===== src/rtl/pps_sched_pkg.sv =====
// Shared types and constants for the 1PPS channel scheduler and its helpers.
package pps_sched_pkg;

  typedef enum logic [1:0] {
    IDLE  = 2'd0,
    SCAN  = 2'd1,
    SLOT  = 2'd2,
    GUARD = 2'd3
  } state_e;

  localparam int          CH_W    = 4;
  localparam logic [3:0]  CH_IDLE = 4'hF;

  // Width of the shared slot/guard down-counter; at least one bit.
  function automatic int cnt_width(input int slot_cycles, input int guard_cycles);
    int m;
    m = (slot_cycles > guard_cycles) ? slot_cycles : guard_cycles;
    if (m < 2) m = 2;
    return $clog2(m);
  endfunction

endpackage


===== src/rtl/pps_edge_sync.sv =====
// Three-flop synchroniser for the raw 1PPS input with a one-cycle rising-edge pulse.
module pps_edge_sync (
  input  logic clk,
  input  logic rst,
  input  logic pps_i,
  output logic pps_rise_o
);

  logic s1_q, s2_q, s3_q;

  // NOTE: sequential state uses non-blocking assignments so every flop samples pre-edge values.
  always_ff @(posedge clk) begin
    if (rst) begin
      s1_q <= 1'b0;
      s2_q <= 1'b0;
      s3_q <= 1'b0;
    end else begin
      s1_q <= pps_i;
      s2_q <= s1_q;
      s3_q <= s2_q;
    end
  end

  assign pps_rise_o = s2_q & ~s3_q;

endmodule


===== src/rtl/pps_channel_scheduler.sv =====
// Once-per-second channel sequencer: walks the channels after each 1PPS edge,
// granting each eligible one a fixed-length slot followed by a guard gap.
module pps_channel_scheduler
  import pps_sched_pkg::*;
#(
  parameter int NUM_CH       = 4,
  parameter int SLOT_CYCLES  = 20000,
  parameter int GUARD_CYCLES = 200
) (
  input  logic              clk,
  input  logic              rst,
  input  logic              pps,
  input  logic              transmit_enble,
  input  logic [NUM_CH-1:0] ch_mask,
  input  logic [NUM_CH-1:0] ch_ready,
  input  logic              slot_done,
  output logic [NUM_CH-1:0] grant,
  output logic [CH_W-1:0]   channel_number,
  output logic              busy,
  output logic              frame_done,
  output logic              missed_pps
);

  localparam int              CNT_W        = cnt_width(SLOT_CYCLES, GUARD_CYCLES);
  localparam int              GUARD_LOAD_I = (GUARD_CYCLES > 0) ? GUARD_CYCLES - 1 : 0;
  localparam logic [CNT_W-1:0] SLOT_LOAD   = CNT_W'(SLOT_CYCLES - 1);
  localparam logic [CNT_W-1:0] GUARD_LOAD  = CNT_W'(GUARD_LOAD_I);
  localparam logic [CH_W-1:0]  LAST_IDX    = CH_W'(NUM_CH - 1);

  state_e              state_q, state_d;
  logic [CH_W-1:0]     idx_q, idx_d;
  logic [CNT_W-1:0]    cnt_q, cnt_d;
  logic [NUM_CH-1:0]   grant_q, grant_d;
  logic [CH_W-1:0]     chn_q, chn_d;
  logic                frame_done_q, frame_done_d;
  logic                missed_q, missed_d;

  logic                pps_rise;
  logic                eligible;
  logic [NUM_CH-1:0]   idx_onehot;
  logic                is_last, slot_end, guard_end;

  pps_edge_sync u_sync (
    .clk        (clk),
    .rst        (rst),
    .pps_i      (pps),
    .pps_rise_o (pps_rise)
  );

  // NOTE: every always_comb output gets a default first so no latch is inferred.
  always_comb begin
    eligible   = 1'b0;
    idx_onehot = '0;
    for (int i = 0; i < NUM_CH; i++) begin
      if (idx_q == CH_W'(i)) begin
        eligible      = ch_mask[i] & ch_ready[i];
        idx_onehot[i] = 1'b1;
      end
    end
  end

  assign is_last   = (idx_q == LAST_IDX);
  assign slot_end  = (cnt_q == '0) || slot_done;
  assign guard_end = (cnt_q == '0);

  always_ff @(posedge clk) begin
    if (rst) begin
      state_q      <= IDLE;
      idx_q        <= '0;
      cnt_q        <= '0;
      grant_q      <= '0;
      chn_q        <= CH_IDLE;
      frame_done_q <= 1'b0;
      missed_q     <= 1'b0;
    end else begin
      state_q      <= state_d;
      idx_q        <= idx_d;
      cnt_q        <= cnt_d;
      grant_q      <= grant_d;
      chn_q        <= chn_d;
      frame_done_q <= frame_done_d;
      missed_q     <= missed_d;
    end
  end

  always_comb begin
    state_d = state_q;
    idx_d   = idx_q;
    cnt_d   = cnt_q;
    if (!transmit_enble) begin
      state_d = IDLE;
      idx_d   = '0;
    end else begin
      case (state_q)
        IDLE: if (pps_rise) begin
          state_d = SCAN;
          idx_d   = '0;
        end
        SCAN: if (eligible) begin
          state_d = SLOT;
          cnt_d   = SLOT_LOAD;
        end else if (is_last) begin
          state_d = IDLE;
          idx_d   = '0;
        end else begin
          idx_d = idx_q + 1'b1;
        end
        SLOT: if (slot_end) begin
          if (GUARD_CYCLES > 0) begin
            state_d = GUARD;
            cnt_d   = GUARD_LOAD;
          end else if (is_last) begin
            state_d = IDLE;
            idx_d   = '0;
          end else begin
            state_d = SCAN;
            idx_d   = idx_q + 1'b1;
          end
        end else begin
          cnt_d = cnt_q - 1'b1;
        end
        GUARD: if (guard_end) begin
          if (is_last) begin
            state_d = IDLE;
            idx_d   = '0;
          end else begin
            state_d = SCAN;
            idx_d   = idx_q + 1'b1;
          end
        end else begin
          cnt_d = cnt_q - 1'b1;
        end
        default: state_d = IDLE;
      endcase
    end
  end

  // Registered outputs change on the same edge as the state transition they belong to.
  always_comb begin
    grant_d      = grant_q;
    chn_d        = chn_q;
    frame_done_d = 1'b0;
    missed_d     = pps_rise && (state_q != IDLE);
    if (!transmit_enble) begin
      grant_d = '0;
      chn_d   = CH_IDLE;
    end else begin
      case (state_q)
        SCAN: if (eligible) begin
          grant_d = idx_onehot;
          chn_d   = idx_q;
        end else if (is_last) begin
          frame_done_d = 1'b1;
        end
        SLOT: if (slot_end) begin
          grant_d      = '0;
          chn_d        = CH_IDLE;
          frame_done_d = (GUARD_CYCLES == 0) && is_last;
        end
        GUARD: frame_done_d = guard_end && is_last;
        default: ;
      endcase
    end
  end

  assign grant          = grant_q;
  assign channel_number = chn_q;
  assign busy           = (state_q != IDLE);
  assign frame_done     = frame_done_q;
  assign missed_pps     = missed_q;

endmodule

===== config.mk =====
export PLATFORM = asap7
export DESIGN_NAME = pps_channel_scheduler
export DESIGN_NICKNAME = d
export VERILOG_FILES = /design/src/rtl/pps_sched_pkg.sv /design/src/rtl/pps_edge_sync.sv /design/src/rtl/pps_channel_scheduler.sv
export SDC_FILE = /design/constraint.sdc
export NUM_CORES = 1
export LEC_CHECK = 0
export ABC_AREA = 0
export ABC_CLOCK_PERIOD_IN_PS = 510
export BUFFER_PORTS_ARGS = -buffer_cell BUFx4_ASAP7_75t_R
export CAP_MARGIN = 20
export CORE_MARGIN = 1
export CORE_UTILIZATION = 40
export CORNER = WC
export CTS_CLUSTER_SIZE = 20
export DETAILED_ROUTE_END_ITERATION = 8
export SETUP_SLACK_MARGIN = 50.0
export SYNTH_ARGS = -nofsm -noshare
export SYNTH_HDL_FRONTEND = slang
export SYNTH_SLANG_ARGS = --single-unit

===== constraint.sdc =====
# times in ps, capacitances in fF
create_clock -name clk -period 510 [get_ports clk]
set_input_delay 25.5 -clock clk [delete_from_list [all_inputs] [get_ports clk]]
set_output_delay 25.5 -clock clk [all_outputs]
set_load 1 [all_outputs]

Word level (Yosys, flattened, before mapping) --
Index checks and enable logic that the tools add are counted. W data, S select, Z words.
Storage, ports and cells: bits in registers 34
Operators by class: add/sub/neg operators 2, equal/unequal tests 13, mux-type cells 32, bitwise operators 7, reductions and logical operators 15
Operators with widths (count):
- $mux W15 | 3
- $pmux W15 S3 | 1
- $mux W4 | 8
- $pmux W4 S2 | 2
- $logic_not A15 Y1 | 1
- $sub A15 B1 Y15 const B | 1
- $ne A2 B2 Y1 const B | 6
- $pmux W4 S3 | 1
- $reduce_and A4 Y1 | 3
- $mux W1 | 10
- $mux W2 | 5
- $eq A4 B2 Y1 const B | 2
- $pmux W2 S4 | 1
- $reduce_bool A3 Y1 | 2
- $and A1 B1 Y1 | 5
- $add A4 B1 Y4 const B | 1
- $eq A2 B2 Y1 const B | 2
- $eq A4 B1 Y1 const B | 1
- $logic_not A4 Y1 | 1
- $reduce_bool A2 Y1 | 2
- $ne A3 B3 Y1 const B | 1
- $reduce_and A3 Y1 | 1
- $eq A2 B1 Y1 const B | 1
- $logic_and A1 B1 Y1 | 2
- 5 further kinds | 6

Depth between registers and ports, before layout --
Gate-level depths: netlist of run 1.
depth after elaboration 7, gate-level depth with buffers 9, mapped depth without buffers 6

Cells and area by module --
Synthesis of run 1 repeated with hierarchy kept, for this count alone.
Unflattened totals: cell total of the unflattened synthesis 262, area, all modules 33.082 um2
By module, submodules not included:
- pps_channel_scheduler | instances 1, cells an instance 253, area an instance 31.639 um2
- pps_edge_sync | instances 1, cells an instance 9, area an instance 1.443 um2

Least setup slack after synthesis of run 1 --
OpenSTA, ideal clock, no wires.
kind register to register, start point reg cnt_q[9], end point reg idx_q[2], library setup time 28.9 ps, data arrival time 420.3 ps, path slack 60.8 ps, cell stages (with the launch flop) 7, clock period less this slack 449.2 ps, cells stage by stage DFFHQNx1 AND4x2 AND5x2 NAND2x1 AOI21x1 AND5x1 OA31x2
On the way: word-level cells in the longest chain between the ends 3
RTL lines:
- start: declaration | RTL line pps_channel_scheduler.sv:32 | logic [CNT_W-1:0] cnt_q, cnt_d;
- start signal: assignment | RTL line pps_channel_scheduler.sv:78 | cnt_q <= cnt_d;
- $logic_not A15 Y1 | RTL line pps_channel_scheduler.sv:64 | assign guard_end = (cnt_q == '0);
- $ne A2 B2 Y1 (no line)
- $reduce_and A4 Y1 (no line)
- end signal: assignment | RTL line pps_channel_scheduler.sv:77 | idx_q <= idx_d;
- end: declaration | RTL line pps_channel_scheduler.sv:31 | logic [CH_W-1:0] idx_q, idx_d;
Every way passes these cells. A chain may end at the register's enable or synchronous reset.

Worst setup path after layout of run 1 --
start point reg cnt_q[6], end point reg idx_q[0]
The elaborated chain is that of the path after synthesis.

==> results.txt, run 1 <==
fillers - 370
H-tree depth - 2
placed insts - 317
TNS Setup - 0 ps
vias per cell - 6.488
I/O pins - 24
hpwl dp - 402.7 microns
worst-margin pin slew - 130.8 ps
CTS tree - done
Peak VDD IR - 0.0008693 V
die height - 10.67 microns
#FFs+latches synth - 34
Cell Area, Synth - 30.04 sq um
WHS - 1.948 ps
grt ovf - 0
Clock Sinks - 34
first-pass GRT wire length - 911 microns
Routed WL - 558 microns
gpl congestion - 0.5275
hold endpoint - u_sync.s2_q
most frequent cells in the layout - DFFHQNx1, BUFx2, INVx1
Final Util - 48.67%
PwrDens - 3328 nW/um^2
R2R Setup Slk - 64 ps
Crit path largest cell delay - 100 ps
RSZ-0062 raised after global routing - no
Syn-to-layout area delta - 16.46%
Syn Nets - 255
f_max - 2242 MHz
Max Cap Violations - 0
Worst Setup Start Kind - flop
core region area - 71.86 sq um
Data required, critical path - 564 ps
run status - completed
CP Launch Point - cnt_q[6]
Critical R2R Launch - cnt_q[6]
number of stages on the worst hold path - 3
final worst slack - 64.04 ps
Final ANT Viol Nets - 0
post-route cell area - 34.98 sq um
vias - 2219
yosys warns - 1
Reg area - 9.914 sq um
# port buffers - 23
clock skew - 7.268 ps
Die Wd - 10.67 microns
final setup violation count - 0
Final period util - 87.44%
Worst Path Max Fanout - 6
endpoints failing hold - 0
Mapped Cells - 242
CP top delay family - simple AND/OR/NAND/NOR gates
buffer and inverter count on the worst path - 1
post-place setup slack - 52.85 ps
CTS buffer count - 5
Arr. time, crit path - 500 ps
area of the multi-input gates - 17.03 sq um
# DRC - 0
Pwr Total - 0.1164 mW
R2R Path End - idx_q[0]
wire per inst - 1.632 microns
Worst R2R Path Depth - 7
CP Capture Type - flop
fin nets - 294
die area - 113.7 sq um
synth unique cells - 33
Root Buffer - BUFx2
Worst-Skew Late Latency - 76 ps
GRT Util Overall - 6.284%
Max Slew Vio Count - 0
DRT Pass-1 Iters - 2
clock slew at reported path FFs - 48 ps
Syn Area/Cell - 0.1241 sq um
ANT cells - 0
Period minus WS final - 446.0 ps
pin count of the biggest net entering global routing - 17
starting density of the core - 41.79%
vias in the first global route - 2026
hold_sp - rst
final cell count without fillers - 342
drt first-iter violations - 47
critical path class - reg -> reg
Critical-path top delay cell - DFFHQNx1
HP Class - in -> reg
layout cell share with drive strength beyond 1 - 40.36%
clock buffer depth - 2
placed cell areas - 33.10 sq um
crit-path cells - AND4x1 -> AND5x2 -> NAND2x1 -> AOI21x1 -> BUFx2 -> AND3x1 -> OA21x2
leakage power - 490.2 nW
Seq/Total Area, Yosys - 33.01%
Rows - 31
Slew Limit Headroom - 59.13%
## worst max path at each step
stage / end / cells past startpoint
after floorplan: idx_q[2] / 6
after global placement: idx_q[0] / 7
after detailed placement: idx_q[0] / 7
after CTS: idx_q[0] / 7
after global routing: idx_q[0] / 7
final: idx_q[0] / 7
## timing repair
item | 4_1_cts | 5_1_grt
pin swaps | 0 | 1
endpoints found under the setup margin | 1 | 6
endpoints found under the hold margin | 6 | 0
resized for setup | 0 | 1
hold buffers | 2 | 0
setup buffers | 2 | 15
## synth_stat cells
master	number	area, sq um
OA211x2	6	0.6998
AO22x1	1	0.1312
AND2x2	19	1.662
AO32x1	7	0.8165
OR3x1	5	0.4374
INVx2	1	0.05832
NOR3x1	1	0.1604
NAND2x1	14	1.225
AO21x2	1	0.1021
AND5x2	1	0.2916
AOI211x1	2	0.3499
OA21x2	12	1.225
OA31x2	4	0.8748
OAI21x1	2	0.2333
OR2x4	1	0.1166
AO211x2	3	0.6998
AOI221x1	3	0.6124
AND5x1	2	0.2333
BUFx2	11	0.8019
AO21x1	16	1.400
OR2x2	1	0.08748
AOI21x1	6	0.6998
AO221x1	3	0.4374
OR3x2	1	0.1021
XNOR2x2	1	0.1604
DFFHQNx1	34	9.914
AND4x1	4	0.4082
INVx1	28	1.225
BUFx6f	4	0.5832
BUFx3	5	0.4374
AND4x2	3	0.3499
AND3x1	20	1.750
NOR2x1	20	1.750
## power by group
| group | internal [mW] | switching [mW] | total (mW) |
|---|---|---|---|
| clock | 0.0106 | 0.0198 | 0.0304 |
| combinational | 0.0109 | 0.0111 | 0.0223 |
| sequential | 0.0629 | 0.000614 | 0.0636 |
## per-layer routing
metal  wire length (microns)  vias up  part of all wire (%)  track usage [%]
M7                         0        -                     0                0
M6                         0        0                     0                0
M5                        21        0                   3.8            2.476
M4                        37       24                   6.6            1.839
M3                       254      102                    46            11.47
M2                       244     1183                    44            15.02
M1                         -      910                     -                -
## cells by family after synthesis
group | count (synthesis) | synth area share [%]
simple gates | 92 | 28.54
compound gates | 66 | 27.57
buf+inv | 49 | 10.34
flops | 34 | 33.01
xor+xnor | 1 | 0.5340
## cell type report
class	count	area share [%]
Clock buffer	6	1.376
Tap cell	62	5.169
Multi-Input combinational cell	159	48.69
Sequential cell	34	28.35
Inverter	29	3.668
Timing Repair Buffer	52	12.76
## sequential cells by signal (all words and copies together) (netlist names)
register	cells
u_sync.s3_q	1
state_q	2
frame_done	1
u_sync.s1_q	1
missed_pps	1
cnt_q	15
u_sync.s2_q	1
channel_number	4
idx_q	4
grant	4
## tightest hold or removal path, stage by stage
cell and delay (ps):
BUFx2 19, BUFx4 42, NOR2x1 18
(Power assumes the default switching activity.)
==> run 2, diff against run 1 <==
--- a/config.mk
+++ b/config.mk
@@ -6,7 +6,7 @@
 export NUM_CORES = 1
 export LEC_CHECK = 0
 export ABC_AREA = 0
-export ABC_CLOCK_PERIOD_IN_PS = 510
+export ABC_CLOCK_PERIOD_IN_PS = 490
 export BUFFER_PORTS_ARGS = -buffer_cell BUFx4_ASAP7_75t_R
 export CAP_MARGIN = 20
 export CORE_MARGIN = 1
==> constraint.sdc (replaced) <==
# times in ps, capacitances in fF
create_clock -name clk -period 490 [get_ports clk]
set_input_delay 24.5 -clock clk [delete_from_list [all_inputs] [get_ports clk]]
set_output_delay 24.5 -clock clk [all_outputs]
set_load 1 [all_outputs]
==> results.txt, run 2 (synthesized netlist as in run 1, its figures left out) <==
run status - completed
drt first-iter violations - 60 (+28%)
Final ANT Viol Nets - 0 (unchanged)
Die Wd - 10.67 microns (unchanged)
number of stages on the worst hold path - 3 (unchanged)
Pwr Total - 0.1301 mW (+12%)
logic gate share of total power - 18.1% (-1.1 points)
clock skew - 7.800 ps (+0.5319 ps)
crit-path cells - AND3x1 -> AO211x2 -> AND4x1 -> BUFx3 -> AOI21x1 -> AO22x1 -> NAND2x1
PwrDens - 3688 nW/um^2 (+11%)
grt ovf - 0 (unchanged)
Slew Limit Headroom - 57.41% (-1.7 points)
Rows - 31 (unchanged)
Clock Power Share - 31.1% (+5.0 points)
Worst Setup Start Kind - flop
pin count of the biggest net entering global routing - 17 (unchanged)
critical path class - reg -> reg
die area - 113.7 sq um (unchanged)
HP Class - in -> reg
die height - 10.67 microns (unchanged)
Max Slew Vio Count - 0 (unchanged)
# port buffers - 23 (unchanged)
hold endpoint - cnt_q[1]
most frequent cells in the layout - DFFHQNx1, BUFx2, INVx1
vias in the first global route - 2024 (-0.099%)
hpwl dp - 415 microns (+3.1%)
Syn-to-layout area delta - 17.47%
worst-margin pin slew - 136.3 ps (+5.512 ps)
f_max - 2321 MHz (+3.5%)
first-pass GRT wire length - 917 microns (+0.66%)
fillers - 379 (+2.4%)
layout cell share with drive strength beyond 1 - 40.93% (+0.57 points)
GRT Util Overall - 6.351% (+0.068 points)
Peak VDD IR - 0.001161 V (+34%)
ANT cells - 0 (unchanged)
Crit path largest cell delay - 108 ps (+7 ps)
endpoints failing hold - 0 (unchanged)
CP Capture Type - flop
WHS - 1.091 ps (-0.8572 ps)
max reg flops - 15 (unchanged)
commonest non-fill, non-tap cell in the layout - DFFHQNx1
DRT Pass-1 Iters - 4 (+2)
CTS tree - done
core region area - 71.86 sq um (unchanged)
CP top delay family - compound AO/OA/AOI/OAI gates
Switch Pwr - 0.03366 mW (+7.0%)
clock buffer depth - 2 (unchanged)
starting density of the core - 41.79% (unchanged)
Seq pwr share - 50.8% (-3.9 points)
CTS buffer count - 5 (unchanged)
clock slew at reported path FFs - 51 ps (+4 ps)
Critical R2R Launch - idx_q[0]
Worst R2R Path Depth - 7 (unchanged)
Routed WL - 572 microns (+2.5%)
final worst slack - 59.12 ps (-4.929 ps)
Critical-path top delay cell - DFFHQNx1
Max Cap Violations - 0 (unchanged)
Worst-Skew Late Latency - 77 ps (about the same)
fin nets - 293 (-0.34%)
H-tree depth - 2 (unchanged)
R2R Path End - channel_number[1]
Final period util - 87.94% (+0.49 points)
Final Util - 49.10% (+0.43 points)
Int Pwr - 0.09598 mW (+14%)
final cell count without fillers - 343 (+0.29%)
vias - 2205 (-0.63%)
switch share - 25.87% (-1.2 points)
TNS Setup - 0 ps (unchanged)
buffer and inverter count on the worst path - 1 (unchanged)
Arr. time, crit path - 484 ps (-16 ps)
Clock Sinks - 34 (unchanged)
placed insts - 323 (+1.9%)
largest reg by FF count - cnt_q
placed cell areas - 33.61 sq um (+1.5%)
leakage power - 498.7 nW (+1.7%)
vias per cell - 6.429 (-0.92%)
post-place setup slack - 36.81 ps (-16.04 ps)
Period minus WS final - 430.9 ps (-15.07 ps)
I/O pins - 24 (unchanged)
RSZ-0062 raised after global routing - no
Root Buffer - BUFx2
R2R Setup Slk - 59 ps (-5 ps)
wire per inst - 1.668 microns (+2.2%)
final setup violation count - 0 (unchanged)
hold_sp - rst
Worst Path Max Fanout - 8 (+2)
# DRC - 0 (unchanged)
area of the multi-input gates - 17.03 sq um (unchanged)
Reg area - 9.914 sq um (unchanged)
Data required, critical path - 543 ps (-21 ps)
post-route cell area - 35.28 sq um (+0.88%)
gpl congestion - 0.5446 (+3.2%)
[run 2: changes by cell type in the layout (fill, tap and decap cells not counted), sizes merged]
cell	change
BUF	+1
[run 2: how the worst max path moves through the flow]
stage / startpoint / to / depth (start not counted)
2_1_floorplan: cnt_q[1] / idx_q[2] / 6
6_report: idx_q[0] / channel_number[1] / 7
4_1_cts: cnt_q[7] / idx_q[0] / 7
5_1_grt: cnt_q[7] / idx_q[0] / 7
3_3_place_gp: idx_q[3] / cnt_q[14] / 6
3_5_place_dp: idx_q[3] / cnt_q[14] / 6
[run 2: final cells by class]
type                    count  area share, %
multi-input cells         159          48.26
repair buffers             51          12.69
clock buffers               8          2.149
well taps                  62          5.124
inverters                  29          3.678
flip-flops and latches     34          28.10
[run 2: per-layer routing]
metal | share of wire (%) | wire (microns) | vias up | track usage (%)
M1 | - | - | 910 | -
M2 | 45 | 256 | 1190 | 15.22
M3 | 45 | 259 | 83 | 11.80
M4 | 5.9 | 34 | 22 | 1.875
M5 | 3.7 | 21 | 0 | 2.138
M6 | 0 | 0 | 0 | 0
M7 | 0 | 0 | - | 0
[run 2: worst register-to-register path, stage by stage, from the launching register on]
cell	delay, ps
DFFHQNx1	108
AND3x1	54
AO211x2	39
AND4x1	54
BUFx3	43
AOI21x1	37
AO22x1	56
NAND2x1	17
[run 2: power by group through the flow]
| stage | Combinational (mW) | Sequential, mW | Clock [mW] |
|---|---|---|---|
| 6_report | 0.0235 | 0.0661 | 0.0405 |
| 5_1_grt | 0.0247 | 0.0662 | 0.0431 |
| 4_1_cts | 0.0231 | 0.0661 | 0.0412 |
| 3_5_place_dp | 0.0224 | 0.0690 | 0 |
| 3_3_place_gp | 0.0223 | 0.0690 | 0 |
| 2_1_floorplan | 0.0178 | 0.0692 | 0 |
[run 2: timing repair]
item,CTS,global route
hold buffers,3,0
pin swaps,0,2
endpoints found under the setup margin,10,5
setup buffers,4,5
resized for setup,2,1
endpoints found under the hold margin,6,0
==> run 3, diff against run 2 <==
--- a/config.mk
+++ b/config.mk
@@ -14,6 +14,7 @@
 export CORNER = WC
 export CTS_CLUSTER_SIZE = 20
 export DETAILED_ROUTE_END_ITERATION = 8
+export PLACE_DENSITY = 0.61
 export SETUP_SLACK_MARGIN = 50.0
 export SYNTH_ARGS = -nofsm -noshare
 export SYNTH_HDL_FRONTEND = slang
==> results.txt, run 3 (synthesized netlist as in run 1, its figures left out) <==
Crit path largest cell delay - 108 ps (about the same)
pin count of the biggest net entering global routing - 17 (unchanged)
clock skew - 8.101 ps (+0.3011 ps)
commonest non-fill, non-tap cell in the layout - DFFHQNx1
GRT Util Overall - 6.561% (+0.21 points)
HP Class - in -> reg
I/O pins - 24 (unchanged)
endpoints failing hold - 0 (unchanged)
Data required, critical path - 568 ps (+25 ps)
Max Slew Vio Count - 0 (unchanged)
clock buffer depth - 2 (unchanged)
Root Buffer - BUFx2
layout cell share with drive strength beyond 1 - 41.34% (+0.42 points)
first-pass GRT wire length - 951 microns (+3.7%)
RSZ-0062 raised after global routing - no
CTS tree - done
f_max - 2298 MHz (-0.97%)
wire per inst - 1.719 microns (+3.1%)
Die Wd - 10.67 microns (unchanged)
most used cell, CP - OA211x2
DRT Pass-1 Iters - 4 (unchanged)
die height - 10.67 microns (unchanged)
PwrDens - 4103 nW/um^2 (+11%)
run status - completed
# port buffers - 23 (unchanged)
Routed WL - 593 microns (+3.7%)
post-route cell area - 35.84 sq um (+1.6%)
Peak VDD IR - 0.001105 V (-4.9%)
vias in the first global route - 2111 (+4.3%)
WHS - 8.253 ps (+7.162 ps)
die area - 113.7 sq um (unchanged)
vias - 2296 (+4.1%)
core region area - 71.86 sq um (unchanged)
Syn-to-layout area delta - 19.32%
Arr. time, crit path - 513 ps (+29 ps)
most frequent cells in the layout - DFFHQNx1, BUFx2, INVx1
worst-margin pin slew - 134.7 ps (-1.615 ps)
Worst Setup Start Kind - flop
Slew Limit Headroom - 57.91% (+0.50 points)
Final ANT Viol Nets - 0 (unchanged)
Critical-path top delay cell - DFFHQNx1
hpwl dp - 411.4 microns (-0.87%)
Period minus WS final - 435.1 ps (+4.215 ps)
placed cell areas - 33.69 sq um (+0.26%)
crit-path cells - AND2x2 -> AND5x2 -> BUFx2 -> OR3x1 -> OA211x2 -> AO21x1 -> OA211x2
TNS Setup - 0 ps (unchanged)
fillers - 409 (+7.9%)
Final period util - 88.80% (+0.86 points)
Rows - 31 (unchanged)
Clock Sinks - 34 (unchanged)
area of the multi-input gates - 17.15 sq um (+0.69%)
grt ovf - 0 (unchanged)
Worst-Skew Late Latency - 78 ps (about the same)
vias per cell - 6.655 (+3.5%)
CTS buffer count - 5 (unchanged)
Max Cap Violations - 0 (unchanged)
gpl congestion - 0.5422 (-0.44%)
starting density of the core - 41.79% (unchanged)
critical path class - reg -> reg
CP Capture Type - flop
leakage power - 508.7 nW (+2.0%)
clock slew at reported path FFs - 51 ps (about the same)
drt first-iter violations - 80 (+33%)
# DRC - 0 (unchanged)
Worst Path Max Fanout - 5 (-3)
ANT cells - 0 (unchanged)
largest reg by FF count - cnt_q
max reg flops - 15 (unchanged)
fin nets - 295 (+0.68%)
final setup violation count - 0 (unchanged)
Final Util - 49.87% (+0.77 points)
Reg area - 9.914 sq um (unchanged)
H-tree depth - 2 (unchanged)
-- run 3: cell types whose count changed in the layout (fill, tap and decap cells not counted) --
cell	change
AND3x2	-1
BUFx6f	-1
AND4x2	+1
BUFx24	+1
BUFx2	+1
AND3x4	+1
INVx2	-1
AND4x1	-1
INVx1	+1
BUFx3	+1
-- run 3: power breakdown --
group / total, mW / switching [mW] / leakage (nW) / internal [mW]
combinational: 0.0245 / 0.0122 / 398 / 0.0119
sequential: 0.0661 / 0.000539 / 89.6 / 0.0655
clock: 0.0565 / 0.0227 / 20.7 / 0.0337
total: 0.147 / 0.0355 / 509 / 0.111
-- run 3: path summary, 6_finish.rpt --
check                           depth (start not counted)        start          end  slack (ps)
worst max-delay path                                    7    cnt_q[13]   state_q[0]          55
worst min-delay path                                    3          pps  u_sync.s1_q           8
worst max register to register                          7    cnt_q[13]   state_q[0]          55
worst min register to register                          1  u_sync.s1_q  u_sync.s2_q          71
-- run 3: cell type report --
cell class,instances,share of cell area (%)
inverter,29,3.580
tap,62,5.045
multi-input combinational,159,47.84
clock buffer,8,3.133
sequential,34,27.66
timing repair buffer,53,12.73
-- run 3: metrics by stage --
step	cells	total power, mW	worst slack (ps)
floorplan	242	0.08706	44.36
global placement	325	0.09130	52.56
detailed placement	325	0.09148	47.44
CTS	341	0.1466	51.62
global route	345	0.1507	49.62
finish	345	0.1470	54.90
-- run 3: metal layers --
layer  wire, microns  GRT usage (%)  up-vias
M6                 0              0        0
M5                21          2.101        0
M2               246          15.32     1252
M3               281          12.64      108
M4                44          1.911       22
M1                 -              -      914
M7                 0              0        -
-- run 3: worst max-delay path, delay by kind of cell (launching register included) --
family	cells	cell delay (ps)
simple gates	3	146
compound gates	3	146
flops	1	108
buf+inv	1	35
-- run 3: timing repair --
| action | in CTS | in global routing |
|---|---|---|
| endpoints found under the hold margin | 6 | 0 |
| resized for setup | 1 | 3 |
| setup endpoints to repair | 5 | 5 |
| setup buffers | 4 | 4 |
| hold buffers | 4 | 0 |
| pin swaps | 0 | 4 |
